`config.mk`:
```
export PLATFORM = asap7
export DESIGN_NAME = nand_tree_pipe
export DESIGN_NICKNAME = d
export VERILOG_FILES = /design/src/rtl/nand_tree_pipe.sv
export SDC_FILE = /design/constraint.sdc
export NUM_CORES = 1
export LEC_CHECK = 0
export BUFFER_PORTS_ARGS = -buffer_cell BUFx3_ASAP7_75t_R
export CAP_MARGIN = 30
export CORE_AREA = 1.5 1.5 5.6 5.8
export CORNER = TC
export CTS_BUF_LIST = BUFx4_ASAP7_75t_R BUFx8_ASAP7_75t_R
export CTS_CLUSTER_SIZE = 12
export DETAILED_ROUTE_END_ITERATION = 12
export DIE_AREA = 0 0 7.1 7.3
export GPL_TIMING_DRIVEN = 0
export PLACE_DENSITY = 0.6
export SLEW_MARGIN = 10
export SYNTH_ARGS = -nofsm -noshare
export SYNTH_HDL_FRONTEND = slang
export SYNTH_SLANG_ARGS = --single-unit
```
`constraint.sdc`:
```
# times in ps, capacitances in fF
create_clock -name clk_i -period 467 [get_ports clk_i]
set_clock_uncertainty 15 [all_clocks]
set_input_delay 46.7 -clock clk_i [delete_from_list [all_inputs] [get_ports clk_i]]
set_output_delay 46.7 -clock clk_i [all_outputs]
set_load 0.5 [all_outputs]
```
`src/rtl/nand_tree_pipe.sv`:
```
// Purpose: N-input NAND reduction (~&in_data) as a balanced NAND/invert tree, registered every LVL_PER_STG levels.
// Latency: S = ceil(ceil(log2 N)/LVL_PER_STG) cycles from the accept cycle to out_valid; 1 word/cycle throughput.
// Backpressure: per-stage valid/ready; bubbles fill under stall, in_ready drops only when every stage is full.
// Optional: define STATS_EN to add stat_cnt_o, a saturating count of delivered results with out_y == 0.
module nand_tree_pipe #(
    parameter int N           = 8,
    parameter int LVL_PER_STG = 1
) (
    input  logic         clk_i,
    input  logic         rst_i,
    input  logic         in_valid_i,
    output logic         in_ready_o,
    input  logic [N-1:0] in_data_i,
    output logic         out_valid_o,
    input  logic         out_ready_i,
    output logic         out_y_o
`ifdef STATS_EN
    ,
    output logic [15:0]  stat_cnt_o
`endif
);

    localparam int L  = $clog2(N);
    localparam int PW = 1 << L;
    localparam int S  = (L + LVL_PER_STG - 1) / LVL_PER_STG;

    // Operand padded to a power of two with ones, which are neutral for AND.
    logic [PW-1:0] pad_in;

    // adv[k]: stage k may load this cycle; adv[S] is the consumer's ready.
    logic [S:0]   adv;
    logic [S-1:0] v_q;
    logic [S-1:0] v_d;

    // Pad the operand with ones up to the tree width.
    always_comb begin
        pad_in         = '1;
        pad_in[N-1:0]  = in_data_i;
    end

    assign adv[S] = out_ready_i;

    for (genvar k = 0; k < S; k++) begin : g_adv
        assign adv[k] = ~v_q[k] | adv[k+1];
    end

    assign in_ready_o = adv[0];

    // Valid bits shift forward wherever a stage advances; an empty upstream moves a bubble in.
    always_comb begin
        v_d = v_q;
        if (adv[0]) begin
            v_d[0] = in_valid_i;
        end
        for (int k = 1; k < S; k++) begin
            if (adv[k]) begin
                v_d[k] = v_q[k-1];
            end
        end
    end

    // Stage valid registers.
    always_ff @(posedge clk_i) begin
        if (rst_i) begin
            v_q <= '0;
        end else begin
            v_q <= v_d;
        end
    end

    for (genvar k = 0; k < S; k++) begin : g_stg
        localparam int FL = k * LVL_PER_STG;
        localparam int LL = ((k + 1) * LVL_PER_STG > L) ? L : (k + 1) * LVL_PER_STG;
        localparam int NL = LL - FL;
        localparam int WI = PW >> FL;
        localparam int WO = PW >> LL;

        // ch packs this stage's input vector followed by each level's output, narrowest last.
        logic [2*WI-WO-1:0] ch;
        logic               ld;
        logic [WO-1:0]      d_d;
        logic [WO-1:0]      d_q;

        // Data only loads when a real word moves in, so idle inputs never disturb the registers.
        if (k == 0) begin : g_src
            assign ch[WI-1:0] = pad_in;
            assign ld         = adv[0] & in_valid_i;
        end else begin : g_src
            assign ch[WI-1:0] = g_stg[k-1].d_q;
            assign ld         = adv[k] & v_q[k-1];
        end

        for (genvar j = 1; j <= NL; j++) begin : g_lvl
            localparam int WJ = WI >> j;
            localparam int OI = 2*WI - 2*(WI >> (j-1));
            localparam int OO = 2*WI - 2*WJ;
            for (genvar i = 0; i < WJ; i++) begin : g_gate
                logic nd;
                assign nd = ~(ch[OI+2*i] & ch[OI+2*i+1]);
                // The root keeps the NAND; inner levels re-invert to form AND.
                if (FL + j == L) begin : g_root
                    assign ch[OO+i] = nd;
                end else begin : g_inv
                    assign ch[OO+i] = ~(nd & nd);
                end
            end
        end

        assign d_d = ch[2*WI-WO-1 -: WO];

        // Stage partial-vector register.
        always_ff @(posedge clk_i) begin
            if (rst_i) begin
                d_q <= '0;
            end else if (ld) begin
                d_q <= d_d;
            end
        end
    end

    assign out_valid_o = v_q[S-1];
    assign out_y_o     = g_stg[S-1].d_q[0];

`ifdef STATS_EN
    logic [15:0] stat_q;

    // Count delivered all-ones words (out_y == 0), saturating at the top.
    always_ff @(posedge clk_i) begin
        if (rst_i) begin
            stat_q <= '0;
        end else if (out_valid_o && out_ready_i && !out_y_o && (stat_q != 16'hFFFF)) begin
            stat_q <= stat_q + 16'd1;
        end
    end

    assign stat_cnt_o = stat_q;
`endif

endmodule

```
==> results.md, run 1 <==
- P_int: 0.00004844 W
- Drt drc: 0
- Final period util: 0.5791
- Vias/cell: 4.691
- RSZ-0062 raised after global routing: false
- Num CTS Buffers: 3
- Leak Pwr: 7.777 nW
- R2R Path Start: v_q[1]$_SDFFE_PP0P_
- Sequential Power Share: 0.454
- M3 routed WL: 44 microns
- Clock-pin slew on the worst setup and hold paths: 15 ps
- CP endpoint kind: output port
- Die area: 51.83 sq um
- Switching share of total power: 0.1970
- Switching pwr: 0.00001189 W
- Post-DP HPWL: 93.20 microns
- TritonCTS clock tree: done
- Die span in y: 7.300 microns
- Actual slew at the worst max-slew pin: 58.10 ps
- Adder-cell share of the synthesized area: 0
- PD cells: 6784 nW/um^2
- TritonCTS Sinks: 10
- Area growth, synth to finish: 38.94%
- M2 Wirelength: 43 microns
- Post-synthesis compound-gate area fraction: 0.1959
- Vias in the first global route: 472
- Min-delay worst type: input port to flip-flop
- Cells after Synth: 47
- Max-cap violations: 0
- Worst path max stage delay: 72 ps
- Hold path cells: 2
- Resized cells post-CTS: 0
- Number of iterations in the first detailed-routing pass: 2
- Clk buf depth: 2
- Min-delay src: rst_i
- Register area share after synthesis: 0.4556
- # nets final: 77
- Post-Syn Area per Cell: 0.1362 sq um
- Setup total negative slack: 0 ps
- Largest family of logic cells by synthesized area: simple AND/OR/NAND/NOR gates
- Worst skew pair latency: 47 ps
- Fmax achieved: 3698 MHz
- Worst R2R End: g_stg[0].d_q[3]$_SDFFE_PP0P_
- H-Tree Level Count: 1
- DRT iter0 DRCs: 8
- Library cells used by synthesis: 16
- Total wire length: 111 microns
- Input/output buffers: 13
- Endpoints failing setup: 0
- Rows: 15
- Most frequent cells in the layout: 14 x BUFx3, 10 x DFFHQNx1, 6 x INVx1
- Slowest cell on the critical path: DFFHQNx1
- Hold-fix buffers, CTS: 0
- Final Max Tran Viols: 0
- CP Cell Sequence: OR4x1 -> BUFx6f -> BUFx3
- CP max FO: 7
- YS warnings: 1
- Syn Nets: 59
- Routed vias: 441
- Cell Area, Synth: 6.401 sq um
- Total GRT Usage: 0.03057
- Clk pwr share: 0.452
- Routed len/inst: 1.181 microns
- WHS Endpoint: g_stg[1].d_q[1]$_SDFFE_PP0P_
- Global placement routability congestion: 0.4727
- Combinational power share: 0.094
- Commonest non-fill, non-tap cell in the layout: BUFx3
- Crit path time final: 270.4 ps
- Root Driver: BUFx4
- Status: finished clean
- Number of post-CTS setup repair buffers: 0
- Startpoint types: flip-flop
- Final ANT Viol Nets: 0
- Worst R2R Setup Slack: 255 ps
- Share of cells above drive strength 1: 0.3906
- Global route overflow: 0
- Top Ports: 15
- Final hold violations: 0
- Req. time, crit path: 405 ps
- WP data arrival: 209 ps
- R2r worst-path depth: 4
- Largest net degree at the start of global routing: 9
- Seq cells post-synth: 10
- Diode count: 0
- Starting Density: 0.3903
- First-pass GRT wire length: 193 microns
- Relative slew margins: 0.8184
- Worst setup path class: flip-flop to output port
- M4 WL post-DR: 15 microns
- Post-layout total power: 0.00006033 W
- Core ar.: 16.40 sq um
- Simple-Gate Fraction of Synth Area: 0.2711
- XOR/XNOR Fraction of Synth Area: 0
- Maximum vdd ir drop: 1.656 mV
- Horiz. Die Dim: 7.100 microns
## metrics by stage
stage                     cell area, sq um  worst slack, ps  instances  hold WS, ps    util
final                                8.894            196.6         94        1.664  0.5422
after global routing                 8.894            188.9         94        2.714  0.5422
after CTS                            8.894            195.0         94        1.856  0.5422
after detailed placement             8.413            248.5         90        50.81  0.5129
after global placement               8.413            247.5         90        50.63  0.5129
after floorplan                      6.401            262.9         47        36.75       -
## cell usage after synthesis
library cell / instances / area [sq um]
OA21x2: 2 / 0.2041
NOR3x1: 1 / 0.1604
INVx1: 6 / 0.2624
AO21x2: 4 / 0.4082
AOI21x1: 3 / 0.3499
AND5x1: 4 / 0.4666
BUFx6f: 1 / 0.1458
OAI21x1: 1 / 0.1166
OR3x1: 1 / 0.08748
OR4x1: 4 / 0.4082
DFFHQNx1: 10 / 2.916
BUFx3: 1 / 0.08748
NOR2x1: 5 / 0.4374
AND3x1: 1 / 0.08748
NAND2x1: 1 / 0.08748
AO21x1: 2 / 0.1750
## layer usage
layer  part of all wire  track usage
M7                    0            0
M6                    0            0
M5                0.063      0.02629
M4                 0.14      0.02109
M3                 0.40      0.05044
M2                 0.39      0.05540
## critical path, delay by kind of cell (launching register included)
family | cells | cell delay, ps
buffers and inverters | 2 | 40
flip-flops | 1 | 72
AND/OR/NAND/NOR | 1 | 48
## flip-flops by register name (all words and copies together) (netlist names)
register and count:
v_q 3, out_y_o 1, g_stg.d_q 6
## logic make-up (layout without fill, tap and decap cells)
kind of cell           count (synthesis)  count (layout)
buffers and inverters                  8              25
DFF                                   10              10
AOI/OAI and AO/OA                     12              12
and+or+nand+nor                       17              17
## power groups by stage
stage	combinational (W)	clock [W]	sequential, W
finish	0.00000565	0.0000273	0.0000274
global route	0.00000600	0.0000285	0.0000275
global placement	0.00000566	0	0.0000282
detailed placement	0.00000570	0	0.0000282
CTS	0.00000571	0.0000277	0.0000274
floorplan	0.00000287	0	0.0000281
## how the worst max path moves through the flow
| stage | slack [ps] | depth (start not counted) | endpoint | start |
|---|---|---|---|---|
| CTS | 195 | 3 | in_ready_o | v_q[1]$_SDFFE_PP0P_ |
| global route | 189 | 3 | in_ready_o | v_q[1]$_SDFFE_PP0P_ |
| detailed placement | 249 | 3 | in_ready_o | v_q[1]$_SDFFE_PP0P_ |
| finish | 197 | 3 | in_ready_o | v_q[1]$_SDFFE_PP0P_ |
| floorplan | 263 | 4 | g_stg[0].d_q[0]$_SDFFE_PP0P_ | v_q[1]$_SDFFE_PP0P_ |
| global placement | 247 | 3 | in_ready_o | v_q[1]$_SDFFE_PP0P_ |
## final cells by class
class                      instances  area [sq um]
buffer                             2        0.2333
clock buffer                       4        0.4811
fill                              98         7.509
inverter                           6        0.2624
multi-input combinational         29         2.989
sequential                        10         2.916
tap                               30        0.8748
timing repair buffer              13         1.137
(Power assumes the default switching activity.)
==> inputs of run 2 (changes only) <==
--- a/config.mk
+++ b/config.mk
@@ -5,6 +5,7 @@
 export SDC_FILE = /design/constraint.sdc
 export NUM_CORES = 1
 export LEC_CHECK = 0
+export ABC_AREA = 1
 export BUFFER_PORTS_ARGS = -buffer_cell BUFx3_ASAP7_75t_R
 export CAP_MARGIN = 30
 export CORE_AREA = 1.5 1.5 5.6 5.8
@@ -14,7 +15,7 @@
 export DETAILED_ROUTE_END_ITERATION = 12
 export DIE_AREA = 0 0 7.1 7.3
 export GPL_TIMING_DRIVEN = 0
-export PLACE_DENSITY = 0.6
+export PLACE_DENSITY = 0.7
 export SLEW_MARGIN = 10
 export SYNTH_ARGS = -nofsm -noshare
 export SYNTH_HDL_FRONTEND = slang
==> constraint.sdc (replaced) <==
# times in ps, capacitances in fF
create_clock -name clk_i -period 240 [get_ports clk_i]
set_clock_uncertainty 15 [all_clocks]
set_input_delay 24 -clock clk_i [delete_from_list [all_inputs] [get_ports clk_i]]
set_output_delay 24 -clock clk_i [all_outputs]
set_load 0.5 [all_outputs]
==> run 2 against run 1 <==
Final cell count is 20% higher; synthesized area up 17%; cell area increased by 19%; combinational power grew to 3.4 times the previous value; sequential share of layout area fell by 5.0 points; clock power increased by 96%; wire length shrank 0.90%; sequential power up 97%.
==> results.md, run 2 <==
- Largest family of logic cells by synthesized area: simple AND/OR/NAND/NOR gates
- Total wire length: 110 microns
- PD cells: 11990 nW/um^2
- M2 Wirelength: 40 microns
- Actual slew at the worst max-slew pin: 71.36 ps
- Simple-Gate Fraction of Synth Area: 0.3249
- YS warnings: 1
- Req. time, crit path: 201 ps
- Input/output buffers: 14
- Post-layout total power: 0.0001265 W
- Vias in the first global route: 514
- Min-delay worst type: input port to flip-flop
- Max-cap violations: 0
- WP data arrival: 190 ps
- Top cell type's share of synthesized area: 0.3891
- CP endpoint kind: output port
- Rows: 15
- Most frequent cells in the layout: 16 x BUFx3, 10 x INVx1, 9 x DFFHQNx1
- Finished Layout Cells: 113
- Clk buf depth: 2
- Most common library cells after synthesis: 10 x DFFHQNx1, 10 x INVx1, 8 x NOR2x1, 6 x OAI21x1
- Clock-pin slew on the worst setup and hold paths: 15 ps
- Yosys top cell by area: DFFHQNx1
- Area growth, synth to finish: 40.86%
- Leak Pwr: 8.862 nW
- M4 WL post-DR: 12 microns
- Fin util: 0.6436
- Max FFs per register: 6
- Top Ports: 15
- H-Tree Level Count: 1
- Worst setup path class: flip-flop to output port
- Final period util: 0.9538
- M3 routed WL: 51 microns
- First-pass GRT wire length: 200 microns
- Fmax achieved: 4368 MHz
- Final hold violations: 0
- Top reg by flops: g_stg.d_q
- Inst Count DP: 103
- Maximum vdd ir drop: 3.008 mV
- # nets final: 96
- Core ar.: 16.40 sq um
- Final ANT Viol Nets: 0
- Synth area leaders: DFFHQNx1 39%, NOR2x2 9.7%, NOR2x1 9.3%
- Main synth FF type: DFFHQNx1
- CP max FO: 3
- Starting Density: 0.4569
- RSZ-0062 raised after global routing: false
- Syn Nets: 71
- Commonest non-fill, non-tap cell in the layout: BUFx3
- Post-DP HPWL: 99.70 microns
- Hold slack: 3.254 ps
- Drt drc: 0
- Total GRT Usage: 0.03202
- DRT iter0 DRCs: 18
- Highest layer used for signal routing: M5
- Post-synthesis compound-gate area fraction: 0.2198
- Post-Syn Area per Cell: 0.1270 sq um
- TritonCTS Sinks: 10
- Startpoint types: flip-flop
- Crit path time final: 228.9 ps
- Vias/cell: 4.381
- Global route overflow: 0
- Root Driver: BUFx4
- Final Max Tran Viols: 0
- Routed vias: 495
- Die span in y: 7.300 microns
- Diode count: 0
- Number of iterations in the first detailed-routing pass: 2
- TritonCTS clock tree: done
- Adder-cell share of the synthesized area: 0
- XOR/XNOR Fraction of Synth Area: 0
- Die area: 51.83 sq um
- Endpoints failing setup: 0
- Num CTS Buffers: 3
- Routed len/inst: 0.9735 microns
- Register area share after synthesis: 0.3891
- Cells after Synth: 59
- Seq cells post-synth: 10
- Async S/R FF share, synth: 0
- Status: finished clean
- Relative slew margins: 0.7770
- Largest net degree at the start of global routing: 8
- Worst skew pair latency: 47 ps
- Setup total negative slack: 0 ps
- Cell Area, Synth: 7.494 sq um
- Library cells used by synthesis: 14
- Share of cells above drive strength 1: 0.4819
- Horiz. Die Dim: 7.100 microns
- Global placement routability congestion: 0.4627
- # fillers: 108
-- run 2: power by group --
part / switching (W) / total (W) / internal (W)
combinational: 0.00000936 / 0.0000191 / 0.00000970
sequential: 0.00000194 / 0.0000539 / 0.0000520
clock: 0.0000173 / 0.0000535 / 0.0000362
total: 0.0000286 / 0.000127 / 0.0000979
-- run 2: critical path, cell delays in order, from the launching register on --
cell and delay (ps):
DFFHQNx1 61, INVx2 19, NAND2x2 18, NOR2x1 14, INVx1 13, BUFx3 17
-- run 2: layout make-up --
type	count	area, sq um	share of cell area
flip-flops and latches	10	2.931	0.2776
repair buffers	20	1.691	0.1602
multi-input cells	38	4.082	0.3867
well taps	30	0.8748	0.08287
inverters	11	0.4957	0.04696
clock buffers	4	0.4811	0.04558
-- run 2: what timing repair did --
action | in CTS | in global routing
setup buffers | 1 | 1
gates resized for setup | 1 | 0
endpoints found under the setup margin | 1 | 1
endpoints found under the hold margin | 5 | 0
pin swaps | 0 | 1
gates cloned | 0 | 0
hold buffers | 4 | 0
-- run 2: worst paths after layout --
kind	startpoint	to	slack (ps)	cells past startpoint
setup reg to reg	v_q[2]$_SDFFE_PP0P_	g_stg[0].d_q[2]$_SDFFE_PP0P_	45	5
hold / removal	in_data_i[5]	g_stg[0].d_q[2]$_SDFFE_PP0P_	3	4
hold reg to reg	g_stg[1].d_q[0]$_SDFFE_PP0P_	g_stg[1].d_q[0]$_SDFFE_PP0P_	52	2
setup / recovery	v_q[1]$_SDFFE_PP0P_	in_ready_o	11	5
-- run 2: per-layer routing --
layer,global-route usage,vias to the layer above
M1,-,230
M2,0.05704,236
M3,0.06116,20
M4,0.02190,9
M5,0.01781,0
M6,0,0
M7,0,-
-- run 2: kinds of logic (layout without fill, tap and decap cells) --
kind of cell,after synthesis,in the layout
flops,10,10
simple gates,23,23
buf+inv,11,35
compound gates,15,15
-- run 2: through the flow --
stage | setup WS (ps) | instance area [sq um]
3_5_place_dp | 30.98 | 9.594
6_report | 11.09 | 10.56
4_1_cts | 7.333 | 10.47
2_1_floorplan | 42.26 | 7.494
3_3_place_gp | 33.26 | 9.594
5_1_grt | 1.191 | 10.56
==> inputs of run 3 (changes only) <==
--- a/config.mk
+++ b/config.mk
@@ -15,6 +15,7 @@
 export DETAILED_ROUTE_END_ITERATION = 12
 export DIE_AREA = 0 0 7.1 7.3
 export GPL_TIMING_DRIVEN = 0
+export MAX_ROUTING_LAYER = M5
 export PLACE_DENSITY = 0.7
 export SLEW_MARGIN = 10
 export SYNTH_ARGS = -nofsm -noshare
==> run 3 against run 2 <==
Largest power group unchanged; via count is 0.40% lower; die area did not move; count of clock-buffer cells in the layout unchanged; register-to-register slack barely moved; combinational power is essentially flat; final cell count is the same; setup slack is essentially flat.
==> results.md, run 3 (synthesized netlist as in run 2, its figures left out) <==
- Worst setup path end: in_ready_o
- Worst skew pair latency: 47 ps
- First-pass GRT wire length: 199 microns
- CP endpoint kind: output port
- Clk buf depth: 2
- # fillers: 108
- Die area: 51.83 sq um
- Clock-pin slew on the worst setup and hold paths: 15 ps
- Crit path time final: 228.9 ps
- Area growth, synth to finish: 40.86%
- Actual slew at the worst max-slew pin: 71.36 ps
- Final ANT Viol Nets: 0
- GR peak layer: M2
- CP max FO: 3
- TritonCTS Sinks: 10
- Largest net degree at the start of global routing: 8
- Vias in the first global route: 516
- Total wire length: 110 microns
- Global route overflow: 0
- Min-delay worst type: input port to flip-flop
- Routed len/inst: 0.9735 microns
- Max FFs per register: 6
- Routing usage on M3: 0.06116
- RSZ-0062 raised after global routing: false
- # nets final: 96
- Worst R2R End: g_stg[0].d_q[2]$_SDFFE_PP0P_
- R2R Path Start: v_q[2]$_SDFFE_PP0P_
- Fin util: 0.6436
- Final worst setup slack: 11.09 ps
- Startpoint types: flip-flop
- Drt drc: 0
- M4 usage: 0.01622
- Share of cells above drive strength 1: 0.4819
- H-Tree Level Count: 1
- TritonCTS clock tree: done
- Global placement routability congestion: 0.4949
- Req. time, crit path: 201 ps
- PD cells: 11980 nW/um^2
- Setup total negative slack: 0 ps
- Fmax achieved: 4369 MHz
- Final hold violations: 0
- Diode count: 0
- Hold slack: 3.286 ps
- Horiz. Die Dim: 7.100 microns
- Routed vias: 493
- Max-cap violations: 0
- Die span in y: 7.300 microns
- Final period util: 0.9538
- Design Area, Final: 10.56 sq um
- Grt M2 use: 0.06197
- Total GRT Usage: 0.04171
- Most frequent cells in the layout: 16 x BUFx3, 10 x INVx1, 9 x DFFHQNx1
- Post-Place Setup Slack: 30.93 ps
- R2r worst-path depth: 5
- DRT iter0 DRCs: 19
- Relative slew margins: 0.7770
- Top Ports: 15
- Number of iterations in the first detailed-routing pass: 2
- Status: finished clean
- Starting Density: 0.4569
- Endpoints failing setup: 0
- Top reg by flops: g_stg.d_q
- Final Max Tran Viols: 0
- Vias/cell: 4.363
- Commonest non-fill, non-tap cell in the layout: BUFx3
- Post-DP Area: 9.594 sq um
- Setup crit start: v_q[1]$_SDFFE_PP0P_
- Worst setup path class: flip-flop to output port
- Core ar.: 16.40 sq um
- Post-DP HPWL: 99.70 microns
- Rows: 15
- Leak Pwr: 8.862 nW
- Num CTS Buffers: 3
- WP data arrival: 190 ps
- Worst R2R Setup Slack: 45 ps
- Maximum vdd ir drop: 3.007 mV
- Input/output buffers: 14
- Root Driver: BUFx4
[run 3: cell counts in the layout (fill, tap and decap cells not counted)]
Identical to the previous run, type by type.
[run 3: critical path, cell delays in order (launching register included)]
cell and delay (ps):
DFFHQNx1 61, INVx2 19, NAND2x2 18, NOR2x1 14, INVx1 13, BUFx3 17
[run 3: how the worst min path moves through the flow]
stage                 start                           end  cells after the start  slack, ps
2_1_floorplan         rst_i  g_stg[1].d_q[0]$_SDFFE_PP0P_                      1          4
3_3_place_gp          rst_i  g_stg[1].d_q[1]$_SDFFE_PP0P_                      2         25
3_5_place_dp          rst_i  g_stg[1].d_q[0]$_SDFFE_PP0P_                      2         25
4_1_cts        in_data_i[5]  g_stg[0].d_q[2]$_SDFFE_PP0P_                      4          3
5_1_grt        in_data_i[5]  g_stg[0].d_q[2]$_SDFFE_PP0P_                      4          2
6_report       in_data_i[5]  g_stg[0].d_q[2]$_SDFFE_PP0P_                      4          3
[run 3: repair_timing]
item,4_1_cts,5_1_grt
hold buffers,4,0
setup endpoints to repair,1,1
hold endpoints to repair,5,0
resized for setup,1,0
setup buffers,1,1
pin swaps,0,1
[run 3: cell type report]
| type | count | area, sq um | share of cell area |
|---|---|---|---|
| Clock buffer | 4 | 0.4811 | 0.04558 |
| Inverter | 11 | 0.4957 | 0.04696 |
| Multi-Input combinational cell | 38 | 4.082 | 0.3867 |
| Sequential cell | 10 | 2.931 | 0.2776 |
| Tap cell | 30 | 0.8748 | 0.08287 |
| Timing Repair Buffer | 20 | 1.691 | 0.1602 |
[run 3: power breakdown]
part           switching, W  internal, W  leakage [nW]
Clock             0.0000173    0.0000362         0.597
Sequential       0.00000194    0.0000520          2.29
Combinational    0.00000935   0.00000970          5.97
[run 3: metal layers]
layer / vias up / routed length [microns]
M1: 230 / -
M2: 234 / 45
M3: 20 / 51
M4: 9 / 7
M5: 0 / 5
M6: 0 / 0
M7: - / 0
[run 3: through the flow]
stage	power [W]	instances
6_report	0.0001265	113
3_5_place_dp	0.00007333	103
4_1_cts	0.0001273	112
5_1_grt	0.0001306	113
3_3_place_gp	0.00007311	103
2_1_floorplan	0.00006670	59
